===== config.mk =====
export PLATFORM = ihp-sg13g2
export DESIGN_NAME = key_event_debounce_flat
export DESIGN_NICKNAME = d
export VERILOG_FILES = /design/src/rtl/key_event_debounce_if.sv /design/src/rtl/key_event_debounce.sv /design/src/flat_wrapper.sv
export SDC_FILE = /design/constraint.sdc
export NUM_CORES = 1
export LEC_CHECK = 0
export BUFFER_PORTS_ARGS = -buffer_cell sg13g2_buf_1
export CORE_UTILIZATION = 55
export CTS_CLUSTER_SIZE = 7
export DETAILED_ROUTE_END_ITERATION = 16
export GPL_TIMING_DRIVEN = 0
export PLACE_DENSITY = 0.78
export REMOVE_ABC_BUFFERS = 1
export SYNTH_ARGS = -nofsm -noshare
export SYNTH_HDL_FRONTEND = slang
export SYNTH_SLANG_ARGS = --single-unit

===== constraint.sdc =====
create_clock -name CLOCK_50 -period 3.63 [get_ports CLOCK_50]
set_input_delay 0.363 -clock CLOCK_50 [delete_from_list [all_inputs] [get_ports CLOCK_50]]
set_output_delay 0.363 -clock CLOCK_50 [all_outputs]
set_load 0.05 [all_outputs]

===== src/rtl/key_event_debounce_if.sv =====
// rtl/key_event_debounce_if.sv - key event valid/ready handshake carrying the signed sample xin
interface key_event_debounce_if;
  logic       evt_valid;
  logic       evt_ready;
  logic [1:0] xin;

  modport master (
    output evt_valid,
    output xin,
    input  evt_ready
  );

  modport slave (
    input  evt_valid,
    input  xin,
    output evt_ready
  );
endinterface


===== src/rtl/key_event_debounce.sv =====
// rtl/key_event_debounce.sv - sync, debounce and single-entry event buffer for two active-low keys
// Optional KEY_STATS_EN builds the drop_cnt/press_cnt statistics; otherwise both read 10'd0.
module key_event_debounce #(
  parameter int DEBOUNCE_CYCLES = 500000,
  parameter int CNT_W           = 20
) (
  input  logic                  CLOCK_50,
  input  logic                  rst,
  input  logic                  key0,
  input  logic                  key1,
  key_event_debounce_if.master  evt,
  output logic [9:0]            drop_cnt,
  output logic [9:0]            press_cnt
);

  logic [1:0]       raw;
  logic [1:0]       sync1;
  logic [1:0]       sync2;
  logic [1:0]       stable;
  logic [1:0]       press;
  logic [CNT_W-1:0] cnt [2];

  logic             valid_q;
  logic [1:0]       xin_q;
  logic             accept;
  logic             load;

  assign raw = {key1, key0};

  // press[i] pulses on the edge stable[i] falls; the buffer consumes it one edge later
  always_ff @(posedge CLOCK_50) begin
    if (rst) begin
      sync1  <= 2'b11;
      sync2  <= 2'b11;
      stable <= 2'b11;
      press  <= 2'b00;
      for (int i = 0; i < 2; i++) begin
        cnt[i] <= '0;
      end
    end else begin
      sync1 <= raw;
      sync2 <= sync1;
      for (int i = 0; i < 2; i++) begin
        press[i] <= 1'b0;
        if (sync2[i] == stable[i]) begin
          cnt[i] <= '0;
        end else if (cnt[i] == CNT_W'(DEBOUNCE_CYCLES - 1)) begin
          stable[i] <= sync2[i];
          cnt[i]    <= '0;
          press[i]  <= ~sync2[i];
        end else begin
          cnt[i] <= cnt[i] + 1'b1;
        end
      end
    end
  end

  always_comb begin
    accept = valid_q & evt.evt_ready;
    load   = (|press) & (~valid_q | accept);
  end

  // key0 has priority when both presses land together; xin is held after accept
  always_ff @(posedge CLOCK_50) begin
    if (rst) begin
      valid_q <= 1'b0;
      xin_q   <= 2'b01;
    end else if (load) begin
      valid_q <= 1'b1;
      xin_q   <= press[0] ? 2'b01 : 2'b11;
    end else if (accept) begin
      valid_q <= 1'b0;
    end
  end

  assign evt.evt_valid = valid_q;
  assign evt.xin       = xin_q;

`ifdef KEY_STATS_EN
  logic [1:0] drop_n;
  logic [9:0] drop_q;
  logic [9:0] press_q;

  always_comb begin
    drop_n = 2'd0;
    if (press == 2'b11) begin
      drop_n = load ? 2'd1 : 2'd2;
    end else if (|press) begin
      drop_n = load ? 2'd0 : 2'd1;
    end
  end

  always_ff @(posedge CLOCK_50) begin
    if (rst) begin
      drop_q  <= '0;
      press_q <= '0;
    end else begin
      drop_q  <= drop_q + {8'd0, drop_n};
      press_q <= press_q + {9'd0, accept};
    end
  end

  assign drop_cnt  = drop_q;
  assign press_cnt = press_q;
`else
  assign drop_cnt  = 10'd0;
  assign press_cnt = 10'd0;
`endif

endmodule


===== src/flat_wrapper.sv =====
// flat-port wrapper written by rule: the top's interface ports become plain ports
module key_event_debounce_flat 
#(
  parameter int DEBOUNCE_CYCLES = 500000,
  parameter int CNT_W           = 20
)
  (CLOCK_50, rst, key0, key1, drop_cnt, press_cnt, evt_evt_valid, evt_xin, evt_evt_ready);
  key_event_debounce_if evt_i ();
  input  logic CLOCK_50;
  input  logic rst;
  input  logic key0;
  input  logic key1;
  output logic [9:0] drop_cnt;
  output logic [9:0] press_cnt;
  output wire logic [$bits(evt_i.evt_valid)-1:0] evt_evt_valid;
  output wire logic [$bits(evt_i.xin)-1:0] evt_xin;
  input wire logic [$bits(evt_i.evt_ready)-1:0] evt_evt_ready;
  assign evt_evt_valid = evt_i.evt_valid;
  assign evt_xin = evt_i.xin;
  assign evt_i.evt_ready = evt_evt_ready;
  key_event_debounce #(.DEBOUNCE_CYCLES(DEBOUNCE_CYCLES), .CNT_W(CNT_W)) u_core (.CLOCK_50(CLOCK_50), .rst(rst), .key0(key0), .key1(key1), .evt(evt_i), .drop_cnt(drop_cnt), .press_cnt(press_cnt));
endmodule

==> After elaboration in Yosys (flattened, before gate mapping) <==
Memories as Yosys holds them, arrays and structs flattened.
Cells that the tools add are included.
{ "word_totals": {"mem_count": 1, "inputBits": 5, "register_bits": 11, "ramBits": 40, "output_inout_bits": 23, "elab_cells": 70} }
{ "mem_list": {"columns": ["memory", "depth", "width", "rd", "rd_ports_with_merged_regs", "wr", "line", "rtl"], "rows": [
  ["u_core.cnt", 2, 20, 2, 0, 2, "key_event_debounce.sv:21", "logic [CNT_W-1:0] cnt [2];"]
]} }
{ "op_classes": {"n_eq_ne": 4, "n_reduce_logical": 6, "mux": 33, "n_bitwise": 16, "addsub": 2} }
{ "ops": {"columns": ["op", "count"], "rows": [
  ["2-to-1 mux 20 bit", 6],
  ["adder 20 x 1 -> 20 bit, second input constant", 2],
  ["== test 20 x 19 -> 1 bit, second input constant", 2],
  ["2-to-1 mux 1 bit", 26],
  ["inverter 1 bit", 7],
  ["OR 1 bit", 7],
  ["OR reduction 3 bit", 2],
  ["AND reduction 2 bit", 2],
  ["AND 1 bit", 2],
  ["== test 1 bit", 2],
  ["2-to-1 mux 2 bit", 1],
  ["nonzero test 2 bit", 1],
  ["OR reduction 2 bit", 1]
]} }

==> Longest topological paths before layout <==
Gate-level depths: netlist of run 1.
An unclocked memory read counts as a cell.
{ "depth": {"word_depth": 8, "ltp_mapped": 7, "depth_no_buf": 5} }

==> Least setup slack after synthesis of run 1 <==
Ideal clock, no wire load.
{ "synth_path": {"path_kind": "reg2reg", "from": "memory u_core.cnt[1][0]", "to": "memory u_core.cnt[1][14]", "setup_time_ps": 120, "t_arrival_ps": 1061, "required_ps": 3510, "stages_incl_launch_ff": 8, "n_path_buf": 2, "period_less_slack_ps": 1181, "setup_slack_ps": 2449, "cell_sequence": "dfrbpq_1 nand4_1 nor2_1 and4_1 or2_2 buf_8 buf_8 nor2_1"} }
{ "synth_rtl": {"columns": ["item", "line"], "rows": [
  ["start: declaration", "key_event_debounce.sv:21"]
]} }

==> flow_metrics.tcl, run 1 <==
set metrics [dict create \
    track_usage_pct 5.24 \
    cts_tree "done" \
    cts_sinks 50 \
    synth_simple_gate_area_share_pct 24.3 \
    hpwl_um 4160 \
    die_w_um 125 \
    top_usage_layer "Metal2" \
    grt_max_degree 9 \
    criticalPathCategory "reg2reg" \
    utilization_pct 64.0 \
    cts_buffer_depth 2 \
    final_common_cell "tiehi" \
    status "complete, no violations" \
    die_h_um 125 \
    synth_cells 248 \
    cp_data_arrival_time_ps 1700 \
    start_kind "flip-flop" \
    hold_path.class "reg2reg" \
    gr-usage-metal4_pct 0 \
    metal3_wirelength_um 2370 \
    synth_area_sq_mm 0.00444 \
    clock_skew_ps 2.88 \
    vdd_drop_max_mv 1.30 \
    coreArea_sq_mm 0.00776 \
    ys.warnings.count 1 \
    die-area_sq_mm 0.0156 \
    drv_cap 0 \
    cts_buffers 9 \
    synth_compound_area_share_pct 1.23 \
    antenna_found_initial 0 \
    rrSetupSlack_ps 2040 \
    critical-path-max-stage-delay_ps 250 \
    port-buffer-count 6 \
    cpLargestDelayFamily "simple AND/OR/NAND/NOR gates" \
    areaGrowthSynthToFinish_pct 12.0 \
    grt_pass1_wl_um 9290 \
    first_pass_iters 4 \
    fin_hold_ws_ps 282 \
    max_clock_freq_ghz 0.629 \
    finalWeightedCongestion 0.453 \
    drive_above_1_share_pct 3.45 \
    fin_setup_tns_ps 0 \
    synth_comb_area_leader "simple AND/OR/NAND/NOR gates" \
    drt_wl_total_um 5420 \
    final_cell_mix "tiehi, dfrbpq_1, nor2_1" \
    rsz0062_at_grt "false" \
    path_cells "and4_1 > nand3_1 > nor3_1 > or2_1 > buf_1 > buf_1 > nor2_1" \
    yosysUniqueCellTypes 27 \
    ff_latch_area_sq_mm 0.00245 \
    fin_ws_ps 2040 \
    htree_levels 3 \
    crit_buf_inv 2 \
    taps 0 \
    synth_seq_cells 50 \
    power.density_mw_per_mm2 198 \
    drt-initial-drc-count 91 \
    synth_area_per_cell_sq_um 17.9 \
    use_metal3_pct 8.16 \
    worstMarginPinSlew_ps 461 \
    vias 1576 \
    crit_top_cell "buf_1" \
    overflow 0 \
    synth_xor_area_share_pct 12.8 \
    antenna_cells 0 \
    synth_mux_area_share_pct 0.818 \
    slew_headroom_pct 81.6 \
    fin_crit_sh_pct 43.8 \
    critPathSlowestCell "dfrbpq_1" \
    finalHoldViolCount 0 \
    crit_required_ps 3740 \
    drv_fanout 0 \
    leakage_nw 191 \
    p_total_uw 986 \
    ys_seq_area_share_pct 55.2 \
    multi_input_area_sq_mm 0.00174 \
    ant_nets 0 \
    grt_pass1_vias 1639 \
    initial_core_util_pct 57.2 \
    cp_max_fo 8 \
    nNetsFinal 320 \
    preCtsSetupSlack_ps 2050 \
    path_clk_slew_ps 50 \
    avgRoutedWirePerCell_um 17.0 \
    grtUsagemetal2_pct 13.5 \
    io_pins 28 \
    wl_metal4_um 42 \
    insertion_delay_ps 220 \
    maxSlewViolCount 0 \
    end_kind "flip-flop" \
    cts_setup_buffers 0 \
    setup_viol 0 \
    cts_resized 0 \
    rows 23 \
    clockRootBuffer "buf_4" \
    min_period_ps 1590 \
    route.detailed.drc 0 \
    drt-metal2-wl_um 3000 \
    hold_buffers 0 \
    fillers 387 \
    vias_per_cell 4.94 \
]
## area by class of cell
| cell class | instances | area share, % |
|---|---|---|
| repair buffers | 13 | 1.90 |
| tie cells | 71 | 10.4 |
| clock buffers | 9 | 2.63 |
| flip-flops and latches | 50 | 49.3 |
| clock inverters | 6 | 0.657 |
| inverters | 2 | 0.219 |
| multi-input cells | 168 | 34.9 |
## report_power, final
group          internal, mW  switching (mW)
Combinational       0.00367          0.0319
Sequential            0.738         0.00111
Clock                0.0963           0.115
## worst paths after layout
path / from / endpoint / cells past startpoint
max reg2reg: u_core.cnt[0][0] / u_core.cnt[0][9] / 7
min reg2reg: u_core.evt.xin[1] / u_core.evt.xin[1] / 2
max: u_core.cnt[0][0] / u_core.cnt[0][9] / 7
min: u_core.evt.xin[1] / u_core.evt.xin[1] / 2
## kinds of logic (layout without fill, tap and decap cells)
kind of cell    count (synthesis)  count (layout)
compound gates                  6               6
xor+xnor                       39              39
other cells                     2              71
flops                          50              50
mux                             2               2
simple gates                  121             121
buf+inv                        28              30
## per-layer routing
metal | part of all wire (%) | vias up
Metal5 | 0 | -
Metal3 | 44 | 10
Metal4 | 0.78 | 0
Metal2 | 55 | 658
Metal1 | - | 908
## through the flow
step | cells | cell area [sq um]
5_1_grt | 319 | 4970
6_report | 319 | 4970
3_3_place_gp | 297 | 4760
2_1_floorplan | 291 | 4710
4_1_cts | 319 | 4970
3_5_place_dp | 304 | 4810
## cell usage after synthesis (all sizes together)
| cell | instances | share of area [%] |
|---|---|---|
| nor2b | 2 | 0.41 |
| tielo | 1 | 0.16 |
| xnor2 | 14 | 4.6 |
| inv | 2 | 0.25 |
| and4 | 6 | 2.0 |
| nor4 | 5 | 1.5 |
| mux2 | 2 | 0.82 |
| and3 | 5 | 1.4 |
| dfrbpq | 50 | 55 |
| xor2 | 25 | 8.2 |
| and2 | 4 | 0.82 |
| nor2 | 47 | 7.7 |
| nor3 | 4 | 0.82 |
| nand4 | 8 | 2.0 |
| nand3 | 14 | 2.9 |
| tiehi | 1 | 0.16 |
| a21oi | 5 | 1.0 |
| nand3b | 1 | 0.29 |
| or2 | 8 | 1.7 |
| o21ai | 1 | 0.20 |
| nand2b | 4 | 0.82 |
| nand2 | 13 | 2.1 |
| buf | 26 | 5.1 |
## flip-flops by register name (all words and copies together), names as in the netlist
| signal | flops |
|---|---|
| u_core.cnt | 40 |
| u_core.press | 2 |
| u_core.stable | 2 |
| u_core.sync1 | 2 |
| u_core.sync2 | 2 |
| u_core.evt.evt_valid | 1 |
| u_core.evt.xin | 1 |
## worst min-delay path, delay by kind of cell (launching register included)
kind,cells,cell delay [ps]
AOI/OAI and AO/OA,1,40
DFF,1,180
and+or+nand+nor,1,30
Power figures use the tool's default switching activity.
==> inputs of run 2 (changes only) <==
--- a/config.mk
+++ b/config.mk
@@ -5,6 +5,7 @@
 export SDC_FILE = /design/constraint.sdc
 export NUM_CORES = 1
 export LEC_CHECK = 0
+export ABC_AREA = 1
 export BUFFER_PORTS_ARGS = -buffer_cell sg13g2_buf_1
 export CORE_UTILIZATION = 55
 export CTS_CLUSTER_SIZE = 7
==> constraint.sdc (replaced) <==
create_clock -name CLOCK_50 -period 1.5 [get_ports CLOCK_50]
set_input_delay 0.15 -clock CLOCK_50 [delete_from_list [all_inputs] [get_ports CLOCK_50]]
set_output_delay 0.15 -clock CLOCK_50 [all_outputs]
set_load 0.05 [all_outputs]
==> run 2 against run 1 <==
The run now ends with negative setup slack unresolved. Largest power group unchanged. Global-route usage up 0.91 points. Highest routed layer unchanged. Via count rose by 24%. First-iteration DRC count rose by 18%. Cell count is 23% higher. Synthesized cell count grew 10%. Fmax down 1.2%. Worst hold slack worse by 200 ps.
==> flow_metrics.tcl, run 2 <==
set metrics [dict create \
    yosysUniqueCellTypes 25 \
    fin_ws_ps -111 \
    max_clock_freq_ghz 0.621 \
    synth_cells 274 \
    path_clk_slew_ps 50 \
    nNetsFinal 394 \
    crit_required_ps 1610 \
    vias_per_cell 4.99 \
    ys_top_cells_by_area "dfrbpq_1, nor2_1, nor3_1" \
    slew_headroom_pct 89.9 \
    worstSetupEndpoint "u_core.cnt[1][18]" \
    synth_common_cells "dfrbpq_1, nor2_1, inv_1" \
    path_cells "nand2_2 > nor3_2 > nand4_1 > nor3_2 > nand3_1 > nor3_2 > nand3_1 > buf_1 > nor3_2 > buf_1 > o21ai_1 > nor2b_1" \
    worstRegToRegCells 12 \
    insertion_delay_ps 230 \
    drive_above_1_share_pct 16.5 \
    track_usage_pct 6.15 \
    criticalPathCategory "reg2reg" \
    ys.flop_type "dfrbpq_1" \
    initial_core_util_pct 58.7 \
    finalWeightedCongestion 0.505 \
    rsz0062_at_grt "true" \
    taps 0 \
    final_common_cell "tiehi" \
    overflow 0 \
    ys_seq_area_share_pct 57.2 \
    htree_levels 3 \
    grt_pass1_vias 1919 \
    ant_nets 0 \
    grt_max_degree 9 \
    switching_share_pct 15.4 \
    power.density_mw_per_mm2 446 \
    drv_cap 0 \
    regMostFlops "u_core.cnt" \
    clock_skew_ps 5.40 \
    drt-initial-drc-count 107 \
    die_h_um 123 \
    p_total_mw 2.40 \
    leakage_nw 144 \
    rows 22 \
    synth_area_sq_mm 0.00429 \
    power.share.sequential_pct 74.6 \
    critPathLaunch "u_core.cnt[1][1]" \
    largest_register_ff_count 40 \
    metal3_wirelength_um 2570 \
    die-area_sq_mm 0.0152 \
    yosys.area.top_type_share_pct 57.2 \
    clockRootBuffer "buf_4" \
    setup_viol 8 \
    status "complete, but fails checks" \
    ys.warnings.count 1 \
    min_period_ps 1610 \
    antenna_cells 0 \
    die_w_um 123 \
    vias 1960 \
    critical-path-max-stage-delay_ps 200 \
    io_pins 28 \
    hold_path.class "in2reg" \
    rrSetupSlack_ps -110 \
    cts_tree "done" \
    cts_buffers 9 \
    combPwrFrac_pct 3.7 \
    hpwl_um 4490 \
    drt-metal2-wl_um 3830 \
    maxSlewViolCount 0 \
    port-buffer-count 6 \
    hold_buffers 0 \
    synth_seq_cells 50 \
    drv_fanout 0 \
    critPathSlowestCell "dfrbpq_2" \
    violations "negative setup slack" \
    synth.largest_area_cell "dfrbpq_1" \
    avgRoutedWirePerCell_um 17.3 \
    cp_max_fo 4 \
    p_int_mw 2.03 \
    r2r-start "u_core.cnt[1][1]" \
    finalHoldViolCount 0 \
    fin_crit_sh_pct 107 \
    drt_wl_total_um 6820 \
    cts_buffer_depth 2 \
    power.switching_uw 369 \
    cp_data_arrival_time_ps 1720 \
    areaGrowthSynthToFinish_pct 25.4 \
    wl_metal4_um 416 \
    coreArea_sq_mm 0.00730 \
    worstReg2RegEnd "u_core.cnt[1][18]" \
    route.detailed.drc 0 \
    grt_pass1_wl_um 10900 \
    end_kind "flip-flop" \
    cts_sinks 50 \
    start_kind "flip-flop" \
    vdd_drop_max_mv 4.23 \
    first_pass_iters 4 \
    antenna_found_initial 0 \
    synth_area_per_cell_sq_um 15.6 \
    crit_top_cell "nor3_2" \
    preCtsSetupSlack_ps -410 \
    post-synth-top-count-cell "dfrbpq_1" \
    clockPowerShare_pct 21.7 \
    worstMarginPinSlew_ps 254 \
    final_cell_mix "tiehi, buf_1, dfrbpq_1" \
]
run 2: changes by cell type after synthesis, moves of 5 or more:
| cell | delta |
|---|---|
| xnor2_1 | -13 |
| nand3_1 | -5 |
| and4_1 | -6 |
| or2_1 | -7 |
| nor3_1 | +29 |
| xor2_1 | -25 |
| inv_1 | +36 |
| nor3_2 | +8 |
| nand2_1 | +9 |
run 2: cell families (layout without fill, tap and decap cells):
kind of cell	after synthesis	after routing	synth area share, %
buffers and inverters	63	113	9.31
AND/OR/NAND/NOR	148	148	30.7
other	2	71	0.339
flip-flops	50	50	57.2
AO/OA/AOI/OAI	10	10	2.12
XOR/XNOR	1	1	0.339
run 2: area by class of cell:
| cell class | count | area [sq um] |
|---|---|---|
| multi-input combinational | 159 | 1530 |
| clock inverter | 6 | 32.7 |
| tie | 71 | 515 |
| sequential | 50 | 2460 |
| fill | 327 | 1930 |
| clock buffer | 9 | 131 |
| timing repair buffer | 58 | 461 |
| inverter | 40 | 240 |
run 2: worst max-delay path: cells and delay by family, from the launching register on:
family	cells	cell delay (ps)
simple gates	9	1040
buf+inv	2	210
flops	1	200
compound gates	1	60
run 2: worst min path at each step:
stage               cells past startpoint  slack (ps)                    to       startpoint
finish                                  2          80       u_core.sync1[1]             key1
detailed placement                      1         260       u_core.sync2[0]  u_core.sync1[0]
floorplan                               1         200  u_core.evt.evt_valid              rst
CTS                                     2          70       u_core.sync1[0]             key0
global placement                        1         260       u_core.sync2[0]  u_core.sync1[0]
global route                            2          60       u_core.sync1[0]             key0
run 2: repair_timing:
action | in CTS | in global routing
setup buffers | 39 | 39
gates resized for setup | 14 | 30
pin swaps | 16 | 23
endpoints found under the setup margin | 16 | 25
run 2: power by group through the flow:
stage | combinational, mW | clock [mW] | sequential, mW
finish | 0.0882 | 0.521 | 1.79
global route | 0.0962 | 0.587 | 1.78
CTS | 0.0820 | 0.539 | 1.79
detailed placement | 0.0811 | 0 | 1.81
global placement | 0.0790 | 0 | 1.81
floorplan | 0.0735 | 0 | 1.81
run 2: metrics by stage:
stage          utilization [%]  area [sq um]  hold WS, ps  instances  TNS [ps]
2_1_floorplan                -          4620          203        320      -493
3_5_place_dp              64.2          4690          257        330     -3450
5_1_grt                   73.6          5370         60.4        393     -2060
3_3_place_gp              63.8          4660          255        326     -2610
4_1_cts                   70.7          5170         69.7        382     -1070
6_report                  73.6          5370         78.1        393      -460
run 2: routing by layer:
layer	part of all wire, %	track usage [%]	vias to the layer above
Metal5	0	0	-
Metal4	6.1	0.458	0
Metal3	38	8.63	83
Metal2	56	16.6	822
Metal1	-	-	1055
==> inputs of run 3 (changes only) <==
--- a/config.mk
+++ b/config.mk
@@ -11,7 +11,7 @@
 export CTS_CLUSTER_SIZE = 7
 export DETAILED_ROUTE_END_ITERATION = 16
 export GPL_TIMING_DRIVEN = 0
-export PLACE_DENSITY = 0.78
+export PLACE_DENSITY = 0.88
 export REMOVE_ABC_BUFFERS = 1
 export SYNTH_ARGS = -nofsm -noshare
 export SYNTH_HDL_FRONTEND = slang
==> run 3 against run 2 <==
The run still ends with negative setup slack unresolved. Combinational power up 1%. Sequential power about the same. Register-to-register slack worse by 40 ps. Clock power up 1%. Die area unchanged. Largest power group unchanged. Highest routed layer is now Metal5.
==> flow_metrics.tcl, run 3 (synthesized netlist as in run 2, its figures left out) <==
set metrics [dict create \
    nNetsFinal 406 \
    hold_path.class "in2reg" \
    crit_required_ps 1620 \
    grt_pass1_vias 2086 \
    fin_crit_sh_pct 110 \
    die-area_sq_mm 0.0152 \
    route.detailed.drc 0 \
    criticalPathCategory "reg2reg" \
    max_clock_freq_ghz 0.605 \
    multi_input_area_sq_mm 0.00150 \
    final_common_cell "buf_1" \
    final_cells 405 \
    insertion_delay_ps 230 \
    setup_viol 9 \
    worstMarginPinSlew_ps 246 \
    drt-initial-drc-count 130 \
    drv_cap 0 \
    power.density_mw_per_mm2 443 \
    initial_core_util_pct 58.7 \
    largest_register_ff_count 40 \
    hpwl_um 4620 \
    ff_latch_area_sq_mm 0.00246 \
    cts_tree "done" \
    violations "negative setup slack" \
    htree_levels 3 \
    fin_ws_ps -152 \
    start_kind "flip-flop" \
    drive_above_1_share_pct 14.6 \
    dp.cells 330 \
    rrSetupSlack_ps -150 \
    crit_top_cell "nor3_2" \
    fin_hold_ws_ps 85.4 \
    vdd_drop_max_mv 5.13 \
    slew_headroom_pct 90.2 \
    cp_data_arrival_time_ps 1770 \
    areaGrowthSynthToFinish_pct 26.6 \
    leakage_nw 141 \
    vias 2009 \
    min_period_ps 1650 \
    track_usage_pct 7.15 \
    taps 0 \
    fillers 319 \
    final_cell_mix "buf_1, tiehi, dfrbpq_1" \
    first_pass_iters 4 \
    port-buffer-count 6 \
    die_w_um 123 \
    clock_skew_ps 7.02 \
    rows 22 \
    finalHoldViolCount 0 \
    critPathSlowestCell "dfrbpq_2" \
    drt_wl_total_um 7480 \
    path_cells "inv_8 > nor3_2 > nand4_1 > buf_2 > nor3_2 > nand3_1 > nor3_2 > nand3_1 > buf_1 > nor3_2 > nand2_2 > nand2b_2 > nor2b_2" \
    clockRootBuffer "buf_4" \
    p_total_mw 2.40 \
    finalWeightedCongestion 0.475 \
    drv_fanout 0 \
    overflow 0 \
    fin_setup_tns_ps -674 \
    coreArea_sq_mm 0.00730 \
    hold_buffers 0 \
    vias_per_cell 4.96 \
    maxSlewViolCount 0 \
    rsz0062_at_grt "true" \
    status "complete, but fails checks" \
    end_kind "flip-flop" \
    antenna_found_initial 0 \
    critical-path-max-stage-delay_ps 220 \
    grt_max_degree 9 \
    cts_buffers 9 \
    cp_max_fo 4 \
    cts_buffer_depth 2 \
    crit_buf_inv 3 \
    avgRoutedWirePerCell_um 18.5 \
    cpLargestDelayFamily "simple AND/OR/NAND/NOR gates" \
    die_h_um 123 \
    io_pins 28 \
    antenna_cells 0 \
    regMostFlops "u_core.cnt" \
    ant_nets 0 \
    cts_sinks 50 \
    grt_pass1_wl_um 12500 \
    path_clk_slew_ps 50 \
]
==> run 3: cell count changes in the layout (fill, tap and decap cells not counted), moves of 2 or more <==
cell / change
buf_4: -2
nor3_1: +4
buf_1: +13
nor3_2: -4
==> run 3: per-layer routing <==
layer | share of wire, % | wire [um] | track usage (%) | vias up
Metal5 | 0.12 | 9 | 0 | -
Metal4 | 7.4 | 554 | 0.183 | 2
Metal3 | 34 | 2560 | 8.93 | 80
Metal2 | 58 | 4350 | 21.1 | 844
Metal1 | - | - | - | 1083
==> run 3: cell type report <==
type                       instances  area share, %
clock inverter                     6          0.602
tie                               71           9.50
multi-input combinational        159           27.5
inverter                          40           4.51
timing repair buffer              70           10.1
sequential                        50           45.3
clock buffer                       9           2.41
==> run 3: metrics by stage <==
| stage | area [sq um] | worst slack, ps | util, % |
|---|---|---|---|
| 3_5_place_dp | 4690 | -427 | 64.2 |
| 2_1_floorplan | 4620 | -144 | - |
| 4_1_cts | 5440 | -188 | 74.5 |
| 5_1_grt | 5430 | -288 | 74.3 |
| 3_3_place_gp | 4660 | -354 | 63.8 |
| 6_report | 5430 | -152 | 74.3 |
==> run 3: final timing paths <==
kind	startpoint	to	cells after the start
max reg2reg	u_core.cnt[0][2]	u_core.cnt[0][19]	13
min	key0	u_core.sync1[0]	2
max	u_core.cnt[0][2]	u_core.cnt[0][19]	13
min reg2reg	u_core.sync1[0]	u_core.sync2[0]	1
==> run 3: what timing repair did <==
item	in CTS	in global routing
pin swaps	20	24
resized for setup	21	18
setup buffers	73	16
setup endpoints to repair	13	32
==> run 3: power breakdown <==
group / total [mW] / internal (mW) / switching (mW)
clock network: 0.526 / 0.233 / 0.293
registers: 1.79 / 1.79 / 0.00200
logic: 0.0891 / 0.00875 / 0.0803
